--- src/rtl/emif_shim_pkg.sv ---
// rtl/emif_shim_pkg.sv - shared types, constants and helpers for the EMIF shim command path
package emif_shim_pkg;

  // Default shim geometry; the skid buffer sizes its P_WIDTH from emif_cmd_t.
  localparam int ADDR_W         = 32;
  localparam int ID_W           = 4;
  localparam int MAX_BURST      = 64;
  localparam int BYTES_PER_BEAT = 64;
  localparam int BEAT_SHIFT     = $clog2(BYTES_PER_BEAT);
  localparam int OUT_LEN_W      = $clog2(MAX_BURST) + 1;

  // Sub-burst command word as it lands on the skid data bus.
  typedef struct packed {
    logic                 write;
    logic [ID_W-1:0]      id;
    logic                 last;
    logic [OUT_LEN_W-1:0] len;
    logic [ADDR_W-1:0]    addr;
  } emif_cmd_t;

  // Splitter control states.
  typedef enum logic {
    ST_IDLE  = 1'b0,
    ST_SPLIT = 1'b1
  } split_state_t;

  // Smallest of three unsigned limits; used to pick the sub-burst size.
  function automatic logic [31:0] min3(input logic [31:0] a, input logic [31:0] b,
                                       input logic [31:0] c);
    logic [31:0] m;
    m = (a < b) ? a : b;
    return (m < c) ? m : c;
  endfunction

endpackage

--- src/rtl/emif_shim_chunk_calc.sv ---
// rtl/emif_shim_chunk_calc.sv - combinational sub-burst size and last flag; EMIF_SHIM_BOUNDARY_SPLIT_EN adds the boundary limit
module emif_shim_chunk_calc
  import emif_shim_pkg::*;
#(
  parameter int P_ADDR_W         = 32,
  parameter int P_LEN_W          = 8,
  parameter int P_MAX_BURST      = 64,
  parameter int P_BYTES_PER_BEAT = 64,
  parameter int P_BOUNDARY       = 4096
) (
  input  logic [P_ADDR_W-1:0] cur_addr,
  input  logic [P_LEN_W:0]    rem,
  output logic [P_LEN_W:0]    chunk,
  output logic                last
);

  localparam int REM_W = P_LEN_W + 1;

  logic [31:0] beats_to_boundary;
  logic        unused_addr;

`ifdef EMIF_SHIM_BOUNDARY_SPLIT_EN
  localparam int SHIFT = $clog2(P_BYTES_PER_BEAT);
  localparam int BND_W = $clog2(P_BOUNDARY);

  // Beats left before the next boundary-aligned address (cur_addr is beat-aligned).
  assign beats_to_boundary = (32'(P_BOUNDARY) - 32'(cur_addr[BND_W-1:0])) >> SHIFT;
`else
  localparam int unused_cfg = P_BOUNDARY + P_BYTES_PER_BEAT;

  // No boundary limit: the term never wins the minimum.
  assign beats_to_boundary = '1;
`endif

  // Only the low address bits matter for the boundary distance.
  assign unused_addr = ^cur_addr;

  assign chunk = REM_W'(min3(32'(rem), 32'(P_MAX_BURST), beats_to_boundary));
  assign last  = (chunk == rem);

endmodule

--- src/rtl/emif_shim_burst_split.sv ---
// rtl/emif_shim_burst_split.sv - splits beat-based burst commands into sub-bursts of at most P_MAX_BURST beats; EMIF_SHIM_BOUNDARY_SPLIT_EN also splits at P_BOUNDARY
module emif_shim_burst_split
  import emif_shim_pkg::*;
#(
  parameter int P_ADDR_W         = 32,
  parameter int P_LEN_W          = 8,
  parameter int P_MAX_BURST      = 64,
  parameter int P_BYTES_PER_BEAT = 64,
  parameter int P_ID_W           = 4,
  parameter int P_BOUNDARY       = 4096
) (
  input  logic                             clk,
  input  logic                             rst,
  input  logic                             in_valid,
  output logic                             in_ready,
  input  logic [P_ADDR_W-1:0]              in_addr,
  input  logic [P_LEN_W-1:0]               in_len,
  input  logic                             in_write,
  input  logic [P_ID_W-1:0]                in_id,
  output logic                             out_valid,
  input  logic                             out_ready,
  output logic [P_ADDR_W-1:0]              out_addr,
  output logic [$clog2(P_MAX_BURST):0]     out_len,
  output logic                             out_write,
  output logic [P_ID_W-1:0]                out_id,
  output logic                             out_last
);

  localparam int SHIFT  = $clog2(P_BYTES_PER_BEAT);
  localparam int REM_W  = P_LEN_W + 1;
  localparam int OLEN_W = $clog2(P_MAX_BURST) + 1;
  localparam logic [P_ADDR_W-1:0] LOW_MASK = P_ADDR_W'((64'd1 << SHIFT) - 64'd1);

  split_state_t        state;
  logic [P_ADDR_W-1:0] cur_addr;
  logic [REM_W-1:0]    rem;
  logic [REM_W-1:0]    chunk;
  logic                wr;
  logic [P_ID_W-1:0]   id;
  logic                last;
  logic                take;
  logic                accept;

  emif_shim_chunk_calc #(
    .P_ADDR_W        (P_ADDR_W),
    .P_LEN_W         (P_LEN_W),
    .P_MAX_BURST     (P_MAX_BURST),
    .P_BYTES_PER_BEAT(P_BYTES_PER_BEAT),
    .P_BOUNDARY      (P_BOUNDARY)
  ) u_chunk_calc (
    .cur_addr(cur_addr),
    .rem     (rem),
    .chunk   (chunk),
    .last    (last)
  );

  assign out_valid = (state == ST_SPLIT);
  assign take      = out_valid & out_ready;
  // The final sub-burst leaving frees the slot for a new command in the same cycle.
  assign in_ready  = (state == ST_IDLE) | (take & last);
  assign accept    = in_valid & in_ready;

  // Outputs read as zero whenever no sub-burst is offered.
  assign out_addr  = out_valid ? cur_addr : '0;
  assign out_len   = out_valid ? OLEN_W'(chunk - REM_W'(1)) : '0;
  assign out_last  = out_valid & last;
  assign out_write = out_valid & wr;
  assign out_id    = out_valid ? id : '0;

  // Command capture and sub-burst advance; a same-cycle accept overrides the advance.
  always_ff @(posedge clk) begin
    if (rst) begin
      state    <= ST_IDLE;
      cur_addr <= '0;
      rem      <= '0;
      wr       <= 1'b0;
      id       <= '0;
    end else begin
      if (take) begin
        cur_addr <= cur_addr + (P_ADDR_W'(chunk) << SHIFT);
        rem      <= rem - chunk;
        if (last) begin
          state <= ST_IDLE;
        end
      end
      if (accept) begin
        cur_addr <= in_addr & ~LOW_MASK;
        rem      <= REM_W'(in_len) + REM_W'(1);
        wr       <= in_write;
        id       <= in_id;
        state    <= ST_SPLIT;
      end
    end
  end

endmodule

--- config.mk ---
export PLATFORM = asap7
export DESIGN_NAME = emif_shim_burst_split
export DESIGN_NICKNAME = d
export VERILOG_FILES = /design/src/rtl/emif_shim_pkg.sv /design/src/rtl/emif_shim_chunk_calc.sv /design/src/rtl/emif_shim_burst_split.sv
export SDC_FILE = /design/constraint.sdc
export NUM_CORES = 1
export LEC_CHECK = 0
export BUFFER_PORTS_ARGS = -buffer_cell BUFx3_ASAP7_75t_R
export CORE_ASPECT_RATIO = 0.7
export CORE_MARGIN = 1
export CORE_UTILIZATION = 40
export CORNER = BC
export DETAILED_ROUTE_END_ITERATION = 12
export SETUP_SLACK_MARGIN = 5.0
export SLEW_MARGIN = 20
export SYNTH_ARGS = -nofsm -noshare
export SYNTH_HDL_FRONTEND = slang
export SYNTH_SLANG_ARGS = --single-unit
--- constraint.sdc ---
# times in ps, capacitances in fF
create_clock -name clk -period 765 [get_ports clk]
set_input_delay 0 -clock clk [delete_from_list [all_inputs] [get_ports clk]]
set_output_delay 0 -clock clk [all_outputs]
set_load 1 [all_outputs]
==> Word level (Yosys, flattened, before mapping) <==
Index checks and enable logic that the tools add are counted.
{ "totals": {"register_bits": 47, "out_inout_bits": 47, "elab_cells": 36} }
{ "classes": {"add_sub_neg": 4, "mux": 12, "eq_ne": 1, "n_bitwise": 7, "n_reduce_logical": 4, "magnitude_cmp": 2} }
{ "ops": {"columns": ["operator", "n"], "rows": [
  ["$mux W32", 3],
  ["$mux W9", 4],
  ["$add A32 B15 Y32", 1],
  ["$lt A32 B32 Y1 const B", 1],
  ["$add A8 B1 Y9 const B", 1],
  ["$eq A9 B9 Y1", 1],
  ["$lt A9 B7 Y1 const B", 1],
  ["$sub A9 B9 Y9", 1],
  ["$mux W7", 1],
  ["$sub A7 B1 Y7 const B", 1],
  ["$and A1 B1 Y1", 5],
  ["$mux W4", 1],
  ["$reduce_bool A2 Y1", 2],
  ["$mux W1", 3],
  ["$reduce_and A2 Y1", 1],
  ["$reduce_or A2 Y1", 1],
  ["$not A1 Y1", 1],
  ["$or A1 B1 Y1", 1]
]} }

==> Logic depth before layout (Yosys ltp) <==
Gate-level depths: netlist of run 1.
{ "depth": {"ltp_word": 10, "ltp_mapped": 15, "depth_no_buf": 11} }

==> Cells and area by module <==
Synthesis of run 1 repeated with hierarchy kept, for this count alone.
{ "unflattened": {"cells_unflattened": 501, "hier_area_um2": 58.218} }
{ "modules_own_cells": {"columns": ["mod", "area_each_um2", "seq_area_each_um2", "cells_per_inst", "n_inst"], "rows": [
  ["emif_shim_burst_split", 56.804, 11.956, 487, 1],
  ["emif_shim_chunk_calc", 1.414, 0.000, 14, 1]
]} }

==> Worst setup path after synthesis of run 1 <==
Ideal clock, no wire load.
{ "synth_timing": {"path_type": "register to register", "start": "register rem[7]", "end": "register cur_addr[16]", "path_stages_with_launch": 15, "path_slack_ps": 406.8, "t_arrival_ps": 343.1, "t_required_ps": 749.9, "setup_ps": 15.2, "path_cell_list": "DFFHQNx1 > NAND3x1 > BUFx2 > BUFx2 > OR3x1 > INVx1 > FAx1 > OR2x2 > MAJx2 > OR2x2 > AO22x1 > OA21x2 > BUFx3 > AND3x1 > OA31x2"} }
{ "synth_between": {"elab_chain_cells": 9, "word_cells_on_any_way": 12, "cone_classes": "add/sub: 1; order compare: 2; eq/ne: 1; mux: 4; bitwise: 3; reduce/logical: 1"} }
{ "synth_lines": {"columns": ["item", "line_no", "rtl"], "rows": [
  ["start, declared", "emif_shim_burst_split.sv:36", "logic [REM_W-1:0] rem;"],
  ["start signal, assigned", "emif_shim_burst_split.sv:81", "rem <= rem - chunk;"],
  ["start signal, assigned", "emif_shim_burst_split.sv:88", "rem <= REM_W'(in_len) + REM_W'(1);"],
  ["parallel branches: the longest is 9 deep, another holds $lt A32 B32 Y1", null, null],
  ["end signal, assigned", "emif_shim_burst_split.sv:80", "cur_addr <= cur_addr + (P_ADDR_W'(chunk) << SHIFT);"],
  ["end signal, assigned", "emif_shim_burst_split.sv:87", "cur_addr <= in_addr & ~LOW_MASK;"],
  ["end, declared", "emif_shim_burst_split.sv:35", "logic [P_ADDR_W-1:0] cur_addr;"]
]} }
Parallel ways; which one is timed is not known. The select of a mux whose other input is x is not followed.
A chain may end at the register's enable or synchronous reset.

==> Final worst setup path of run 1 <==
{ "layout_timing": {"start": "register rem[6]", "end": "register cur_addr[28]"} }
The elaborated chain is that of the path after synthesis.

==> run metrics, run 1 <==
mapped cell area=~52 um2; RSZ-0062 raised after global routing=false; Critical Path, Cell by Cell=NAND3x1, NOR2x1, FAx1, OR2x2, MAJx2, OR2x2, AO22x1, OA21x2, OAI22x1, BUFx2, AOI221x1; CTS buffer count=5; Avg WL per Cell=roughly 1.9 um; Peak VDD IR=1287 uV; CP Data Arrival Time=423 ps; H-tree depth=2; Clk Latency, worst-skew pair=44 ps; synth warn=1; vias in the first global route=4415; Inserted Diodes=0; Slew Limit Fails=0; cell count after synthesis=448; Avg Cell Area, Syn=0.1170 um2; dpl hpwl=833.7 um; outcome=complete, no violations; final-stage net count=623; CP dominant cell by count=OR2x2; root buffer cell=BUFx4; critical path type=reg2reg; fin crit period=392.2 ps; io pins=96; starting DRC count in detailed routing=140; number of instances in the placed design=553; sequential-to-total area share from yosys stat=a little under a quarter; first-pass GRT wire length=2018 um; xor/xnor cell area share of the yosys netlist=5.200%; Crit-path slowest cell=NAND3x1; fill count=699; R2R Setup Slk=373 ps; area share of fa/ha/maj cells after synthesis=0.8899%; antenna viol nets, final=0; peak fanout along the critical path=26; share of the synthesized area in the top cell type=22.80%; fraction of the mapped netlist area in simple logic gates=36.26%; power per standard cell area=4427 nW/um2; number of iterations in the first detailed-routing pass=4; Worst R2R Path Depth=11; die height=11.58 um; share of layout cells above drive strength 1=48.43%; compound-gate portion of the synthesized area=approximately 25%; CP endpoint kind=register; period utilization=51.26%; Fin. Hold Viols=0; quantity of I/O buffers inserted on ports=83; synth top area cells=DFFHQNx1 23%, NOR2x1 7.2%, BUFx2 7.0%, XNOR2x2 4.9%, NAND2x1 4.7%; #FFs+latches synth=41; CTS resizes=0; die width=15.68 um; Least-Margin Pin Slew=219.6 ps; Initial Util=40.77%; count of different cell masters after synthesis=40; Hold Path Cell Cnt=5; die area=around 180 um2; pin count of the biggest net entering global routing=64; via density per instance=7.157; startpoint types=register; clk buf depth=2; share of synthesized flip-flops with an asynchronous set or reset=0%; slew margin rel.=a little under a third; clock skew=2.772 ps; Finished Core Util=50.85%; main combinational cell family by area after synthesis=simple AND/OR/NAND/NOR gates; drt drc=0; GRT Total Usage=8.329%; # setup viols final=0; GR Overflow Total=0; achievable frequency=2.550 GHz; Yosys top cell by area=DFFHQNx1; Clock Sink Count=41; Leakage=0.04133 uW; Worst EP required=just under 800 ps; ys flop type=DFFHQNx1; CP max stage delay=82 ps; FP Rows=35; Layout Cells excl Fill=644; max-cap check violation count=0; total number of vias=4609; Placer Congestion=0.5432; clk slew on worst S/H paths=20 ps; final wirelength=1228 um; Syn-to-layout area delta=24.72%; clock tree from TritonCTS=done; core footprint=between 100 and 150 um2; Worst Hold Class=in2reg; Total Neg Setup Slack=0 ps
-- power by group --
group	switching (uW)	leakage [uW]	internal, uW
Sequential	15.3	0.00665	90.3
Clock	30.6	0.00129	50.6
Combinational	45.8	0.0334	56.8
Total	91.7	0.0413	198
-- path summary, 6_finish.rpt --
kind / start / end
setup / recovery: rem[6] / cur_addr[28]
hold / removal: in_len[1] / rem[1]
setup reg to reg: rem[6] / cur_addr[28]
hold reg to reg: cur_addr[15] / cur_addr[15]
-- cells by family after synthesis --
| group | Yosys count |
|---|---|
| compound gates | 110 |
| xor+xnor | 17 |
| fa+ha+maj | 3 |
| buf+inv | 77 |
| flops | 41 |
| other cells | 1 |
| simple gates | 199 |
-- what timing repair did --
| action | 4_1_cts | 5_1_grt |
|---|---|---|
| hold endpoints to repair | 37 | 0 |
| hold buffers | 83 | 0 |
| setup buffers | 0 | 0 |
-- state kept, by name, indices dropped and copies added (netlist names) --
register,flops
out_valid,1
id,4
wr,1
cur_addr,26
rem,9
-- cells in the final DEF (no fill, tap or decap), types with 8 or more instances in the layout --
master / n
NAND2x1: 28
OR3x1: 26
INVx1: 22
OA211x2: 18
XNOR2x2: 16
BUFx2: 83
NOR2x1: 43
OR4x1: 19
DFFHQNx1: 41
BUFx3: 85
AND4x1: 8
OAI22x1: 9
AND3x1: 16
OR2x2: 14
OAI21x1: 9
AND2x2: 20
OA21x2: 21
AO21x1: 24
-- final cells by class --
| cell class | instances | area [um2] | area share, % |
|---|---|---|---|
| clock buffers | 8 | 1.414 | 2.163 |
| inverters | 22 | 0.9623 | 1.472 |
| multi-input cells | 329 | 35.27 | 53.94 |
| flip-flops and latches | 41 | 11.96 | 18.28 |
| well taps | 70 | 2.041 | 3.122 |
| tie cells | 6 | 0.2624 | 0.4013 |
| repair buffers | 168 | 13.49 | 20.62 |
-- metal layers --
layer	wire (um)	global-route usage (%)	share of wire, %	up-vias
M7	0	0	0	-
M6	0	0	0	0
M5	36	1.774	2.9	0
M4	124	3.085	10	49
M3	568	16.03	46	276
M2	499	19.66	41	2457
M1	-	-	-	1827
-- through the flow --
| step | setup slack, ps | power [uW] | instance area [um2] | hold slack [ps] |
|---|---|---|---|---|
| after CTS | 374.8 | 289.9 | 65.39 | 0.04188 |
| final | 372.8 | 289.5 | 65.39 | 1.483 |
| after global placement | 384.0 | 199.9 | 57.93 | 16.16 |
| after detailed placement | 378.0 | 200.5 | 57.93 | 16.28 |
| after floorplan | 406.8 | 184.1 | 52.65 | 3.719 |
| after global routing | 354.7 | 297.8 | 65.39 | 0.4518 |
-- Yosys cell counts (all sizes together) (5+ instances only) --
| cell | count |
|---|---|
| AO21 | 24 |
| AO32 | 6 |
| NAND2 | 28 |
| AND2 | 20 |
| XNOR2 | 16 |
| OAI22 | 9 |
| NOR2 | 43 |
| DFFHQN | 41 |
| OR3 | 28 |
| OR4 | 22 |
| OR5 | 5 |
| NAND3 | 6 |
| AO221 | 5 |
| OR2 | 14 |
| AND4 | 8 |
| INV | 22 |
| OA21 | 21 |
| BUF | 55 |
| AND3 | 16 |
| OA211 | 18 |
| AOI21 | 6 |
| NOR3 | 5 |
| OAI21 | 9 |
-- critical path, delay by kind of cell (launching register included) --
family,cells,cell delay [ps]
and+or+nand+nor,4,153
adders and majority gates,2,59
buffers and inverters,1,21
DFF,1,60
AOI/OAI and AO/OA,4,78
No activity file was read; power rests on OpenSTA's default activity.
==> inputs of run 2 (changes only) <==
--- a/config.mk
+++ b/config.mk
@@ -11,6 +11,7 @@
 export CORE_UTILIZATION = 40
 export CORNER = BC
 export DETAILED_ROUTE_END_ITERATION = 12
+export PLACE_DENSITY = 0.66
 export SETUP_SLACK_MARGIN = 5.0
 export SLEW_MARGIN = 20
 export SYNTH_ARGS = -nofsm -noshare
==> constraint.sdc (replaced) <==
# times in ps, capacitances in fF
create_clock -name clk -period 330 [get_ports clk]
set_input_delay 0 -clock clk [delete_from_list [all_inputs] [get_ports clk]]
set_output_delay 0 -clock clk [all_outputs]
set_load 1 [all_outputs]
==> run 2 against run 1 <==
Compared with the run above:
- utilization increased by 0.98 points
- sequential power is 120% higher
- worst hold slack worse by 0.90 ps
- first-iteration DRC count increased by 8.6%
- global-route usage increased by 0.31 points
- power grew 110%
- flip-flop and latch count unchanged
- die area stayed put
- worst setup slack worse by 350 ps
==> run metrics, run 2 (synthesized netlist as in run 1, its figures left out) <==
outcome=complete, no violations; number of iterations in the first detailed-routing pass=4; root buffer cell=BUFx4; dpl hpwl=917.2 um; fin crit period=307.9 ps; Flop pwr share=38.6%; GR Overflow Total=0; Clk Latency, worst-skew pair=between 40 and 50 ps; quantity of I/O buffers inserted on ports=just over 80; drt drc=0; max FFs per register=26; total power=611.7 uW; CP endpoint kind=register; vias in the first global route=around 4500; peak fanout along the critical path=15; Regs by FF count=cur_addr x26, rem x9, id x4; Net Sw Frac=34.58%; Worst Hold Class=in2reg; clock skew=roughly 2.6 ps; Post-CTS Setup Inserts=0; die height=11.58 um; critical path type=reg2reg; R2R Path Start=rem[7]; hold slack=approximately 0.58 ps; max-cap check violation count=0; core footprint=roughly 130 um2; antenna viol nets, final=0; clock tree from TritonCTS=done; Layout Cells excl Fill=661; CTS resizes=0; number of instances in the placed design=574; achievable frequency=3.248 GHz; via density per instance=7.244; final setup margin=between 20 and 25 ps; pin count of the biggest net entering global routing=38; startpoint types=register; fill count=702; Comb pwr share=42.3%; Peak VDD IR=2318 uV; Crit-path slowest cell=DFFHQNx2; CTS Hold Bufs=77; final wirelength=1292 um; period utilization=93.29%; clk buf depth=2; first-pass GRT wire length=2067 um; CP Data Arrival Time=346 ps; clk slew on worst S/H paths=19 ps; power per standard cell area=between 9000 and 10000 nW/um2; Most flops, register=cur_addr; Critical Path, Cell by Cell=NAND3x2, BUFx3, NOR3x1, OR4x1, OA211x2, OR3x1, OA33x2, AOI21x1, BUFx2; Syn-to-layout area delta=27.11%; commonest non-fill, non-tap cell in the layout=BUFx3; Leakage=0.04278 uW; clock share of power=19.1%; CP max stage delay=between 50 and 60 ps; CTS buffer count=5; starting DRC count in detailed routing=152; Clock Sink Count=41; Least-Margin Pin Slew=roughly 130 ps; Switch Pwr=211.5 uW; FP Rows=35; Fin. Hold Viols=0; io pins=96; share of layout cells above drive strength 1=roughly half; pre-CTS setup slack=30.96 ps; Placer Congestion=about 0.54; Total Neg Setup Slack=0 ps; # setup viols final=0; GRT Total Usage=under 10%; H-tree depth=2; Inserted Diodes=0; Initial Util=40.77%; total number of vias=about 4800; slew margin rel.=58.09%; Slew Limit Fails=0; commonest cells after routing, fill and taps aside=103 x BUFx3, 81 x BUFx2, 43 x NOR2x1; Worst EP required=368 ps; HP Start=in_addr[22]; die width=15.68 um; final-stage net count=640; Avg WL per Cell=1.955 um; footprint of the multi-input gates=35.41 um2; register area=11.98 um2; Internal=about 400 uW; die area=181.6 um2; RSZ-0062 raised after global routing=false; crit path from=rem[7]
==> run 2: changes by cell type in the layout (fill, tap and decap cells not counted) <==
cell      previous run  this run
BUFx24               1         0
BUFx12               2         0
NAND3x1              6         5
BUFx3               85       103
DFFHQNx2             0         2
DFFHQNx1            41        39
BUFx6f               0         3
BUFx4f               0         1
BUFx2               83        81
NAND3x2              0         1
AO22x1               2         1
AO22x2               0         1
==> run 2: metrics by stage <==
step,instance area (um2),util (%)
5_1_grt,66.65,51.83
4_1_cts,66.50,51.71
2_1_floorplan,53.00,-
3_3_place_gp,60.11,46.75
6_report,66.65,51.83
3_5_place_dp,60.11,46.75
==> run 2: area by class of cell <==
type                            count  area share [%]
Clock buffer                        8           1.159
Inverter                           22           1.444
Multi-Input combinational cell    329           53.14
Sequential cell                    41           17.98
Tap cell                           70           3.063
Tie cell                            6          0.3938
Timing Repair Buffer              185           22.82
==> run 2: path summary, 6_finish.rpt <==
| kind | endpoint | cells after the start | slack [ps] |
|---|---|---|---|
| worst min-delay path | cur_addr[22] | 4 | 0.6 |
| worst max-delay path | cur_addr[23] | 9 | 22 |
| worst min register to register | cur_addr[7] | 1 | 48 |
| worst max register to register | cur_addr[23] | 9 | 22 |
==> run 2: power by group through the flow <==
stage | sequential (uW) | combinational (uW) | clock, uW
detailed placement | 243 | 234 | 0
floorplan | 231 | 199 | 0
global route | 238 | 270 | 123
CTS | 236 | 258 | 117
finish | 236 | 259 | 117
global placement | 242 | 232 | 0
==> run 2: critical path: cells and delay by family, from the launching register on <==
kind | cells | cell delay, ps
AO/OA/AOI/OAI | 3 | 85
AND/OR/NAND/NOR | 4 | 117
flip-flops | 1 | 57
buffers and inverters | 2 | 40
==> run 2: layer usage <==
layer | global-route usage [%] | vias up | routed length, um | share of wire (%)
M4 | 2.737 | 54 | 157 | 12
M2 | 21.17 | 2550 | 521 | 40
M7 | 0 | - | 0 | 0
M3 | 16.21 | 324 | 570 | 44
M6 | 0 | 0 | 0 | 0
M5 | 1.979 | 0 | 44 | 3.4
M1 | - | 1860 | - | -
==> inputs of run 3 (changes only) <==
--- a/config.mk
+++ b/config.mk
@@ -11,6 +11,7 @@
 export CORE_UTILIZATION = 40
 export CORNER = BC
 export DETAILED_ROUTE_END_ITERATION = 12
+export HOLD_SLACK_MARGIN = 5.0
 export PLACE_DENSITY = 0.66
 export SETUP_SLACK_MARGIN = 5.0
 export SLEW_MARGIN = 20
==> run 3 against run 2 <==
Compared with the run above:
- register-to-register slack lost 2 ps
- worst hold slack better by 4.1 ps
- via count is 1.1% higher
- power rose by 0.58%
- clock-buffer cell count unchanged
- sequential share of layout area down 0.23 points
- first-iteration DRC count is 6.6% lower
- largest cell class unchanged
- combinational power hardly changed
- design area increased by 1.3%
==> run metrics, run 3 (synthesized netlist as in run 1, its figures left out) <==
Clock Sink Count=41; die width=15.68 um; Inserted Diodes=0; startpoint types=register; Crit-path slowest cell=DFFHQNx2; Worst EP required=369 ps; R2R Path Start=rem[7]; Crit path depth=9; clock share of power=about a fifth; max FFs per register=26; die height=~12 um; Internal=402.3 uW; FP Rows=35; CTS resizes=0; first-pass GRT wire length=2086 um; dpl hpwl=917.2 um; Net Sw Frac=between 30 and 40%; GRT Total Usage=8.700%; CTS buffer count=5; RR Endpoint=cur_addr[23]; io pins=96; period utilization=93.76%; H-tree depth=2; clock skew=between 2 and 3 ps; antenna viol nets, final=0; worst path bufs/invs=2; vias in the first global route=4574; Total Neg Setup Slack=0 ps; share of layout cells above drive strength 1=51.58%; quantity of I/O buffers inserted on ports=83; crit path from=rem[7]; Peak VDD IR=between 2000 and 2500 uV; RSZ-0062 raised after global routing=false; commonest non-fill, non-tap cell in the layout=BUFx3; starting DRC count in detailed routing=142; Slew Limit Fails=0; drt drc=0; Syn-to-layout area delta=28.78%; clock tree from TritonCTS=done; Clk Latency, worst-skew pair=between 40 and 50 ps; Comb pwr share=42.6%; die area=181.6 um2; Least-Margin Pin Slew=134.3 ps; clk buf depth=2; number of iterations in the first detailed-routing pass=4; total power=615.2 uW; final-stage net count=652; root buffer cell=BUFx4; GR Overflow Total=0; fin crit period=~310 ps; crit path to=cur_addr[23]; CP endpoint kind=register; commonest cells after routing, fill and taps aside=103 x BUFx3, 93 x BUFx2, 43 x NOR2x1; Leakage=between 0.04 and 0.05 uW; final wirelength=between 1000 and 1500 um; achievable frequency=between 3 and 4 GHz; Flop pwr share=38.4%; core footprint=128.6 um2; critical path type=reg2reg; outcome=complete, no violations; max-cap check violation count=0; power per standard cell area=between 9000 and 10000 nW/um2; Fin. Hold Viols=0; Most flops, register=cur_addr; Regs by FF count=cur_addr x26, rem x9, id x4; clk slew on worst S/H paths=19 ps; slew margin rel.=58.02%; Initial Util=40.77%; peak fanout along the critical path=15; CP max stage delay=57 ps; Critical Path, Cell by Cell=NAND3x2, BUFx3, NOR3x1, OR4x1, OA211x2, OR3x1, OA33x2, AOI21x1, BUFx2; via density per instance=7.195; Switch Pwr=212.9 uW; total number of vias=4842; # setup viols final=0; CP Data Arrival Time=348 ps; Avg WL per Cell=1.933 um; Placer Congestion=0.5439; Crit path max-delay family=simple AND/OR/NAND/NOR gates; Worst R2R Path Depth=9; pin count of the biggest net entering global routing=38; R2R Setup Slk=about 21 ps; Worst Hold Class=in2reg
==> run 3: changes by cell type in the layout (fill, tap and decap cells not counted), sizes merged <==
cell	before	now
BUF	193	205
==> run 3: power by group through the flow <==
stage                     clock [uW]  sequential [uW]  combinational, uW
after floorplan                    0              231                199
after global placement             0              242                232
after detailed placement           0              243                234
after CTS                        117              236                261
after global routing             123              238                274
final                            117              236                262
==> run 3: worst min-delay path by stage <==
stage / startpoint / end / cells past startpoint
final: rst / cur_addr[8] / 4
after global routing: in_addr[29] / cur_addr[29] / 5
after CTS: rst / cur_addr[8] / 4
after detailed placement: in_addr[23] / cur_addr[23] / 3
after global placement: in_addr[23] / cur_addr[23] / 3
after floorplan: in_addr[23] / cur_addr[23] / 2
==> run 3: area by class of cell <==
class                   instances  area (um2)
well taps                      70       2.041
repair buffers                197       16.08
tie cells                       6      0.2624
fillers                       704       61.08
flip-flops and latches         41       11.98
multi-input cells             329       35.41
clock buffers                   8      0.7727
inverters                      22      0.9623
==> run 3: worst min-delay path: stages <==
cell and delay, ps:
BUFx2 10, BUFx3 12, BUFx2 24, AOI221x1 13
==> run 3: through the flow <==
stage	setup WS, ps	hold slack (ps)	utilization, %	instance area (um2)	cells
2_1_floorplan	5.624	3.719	-	53.00	453
3_3_place_gp	34.70	15.98	46.75	60.11	574
3_5_place_dp	30.96	17.11	46.75	60.11	574
4_1_cts	24.58	5.422	52.51	67.52	673
5_1_grt	12.80	5.472	52.51	67.52	673
6_report	20.60	4.662	52.51	67.52	673
==> run 3: repair_timing <==
item	CTS	global route
setup buffers	0	0
hold buffers	91	0
endpoints found under the hold margin	37	0
==> run 3: per-layer routing <==
layer	wire length (um)	part of all wire, %	global-route usage [%]	up-vias
M4	145	11	2.737	50
M6	0	0	0	0
M5	43	3.3	1.979	0
M7	0	0	0	-
M2	534	41	21.23	2589
M3	578	44	16.43	319
M1	-	-	-	1884
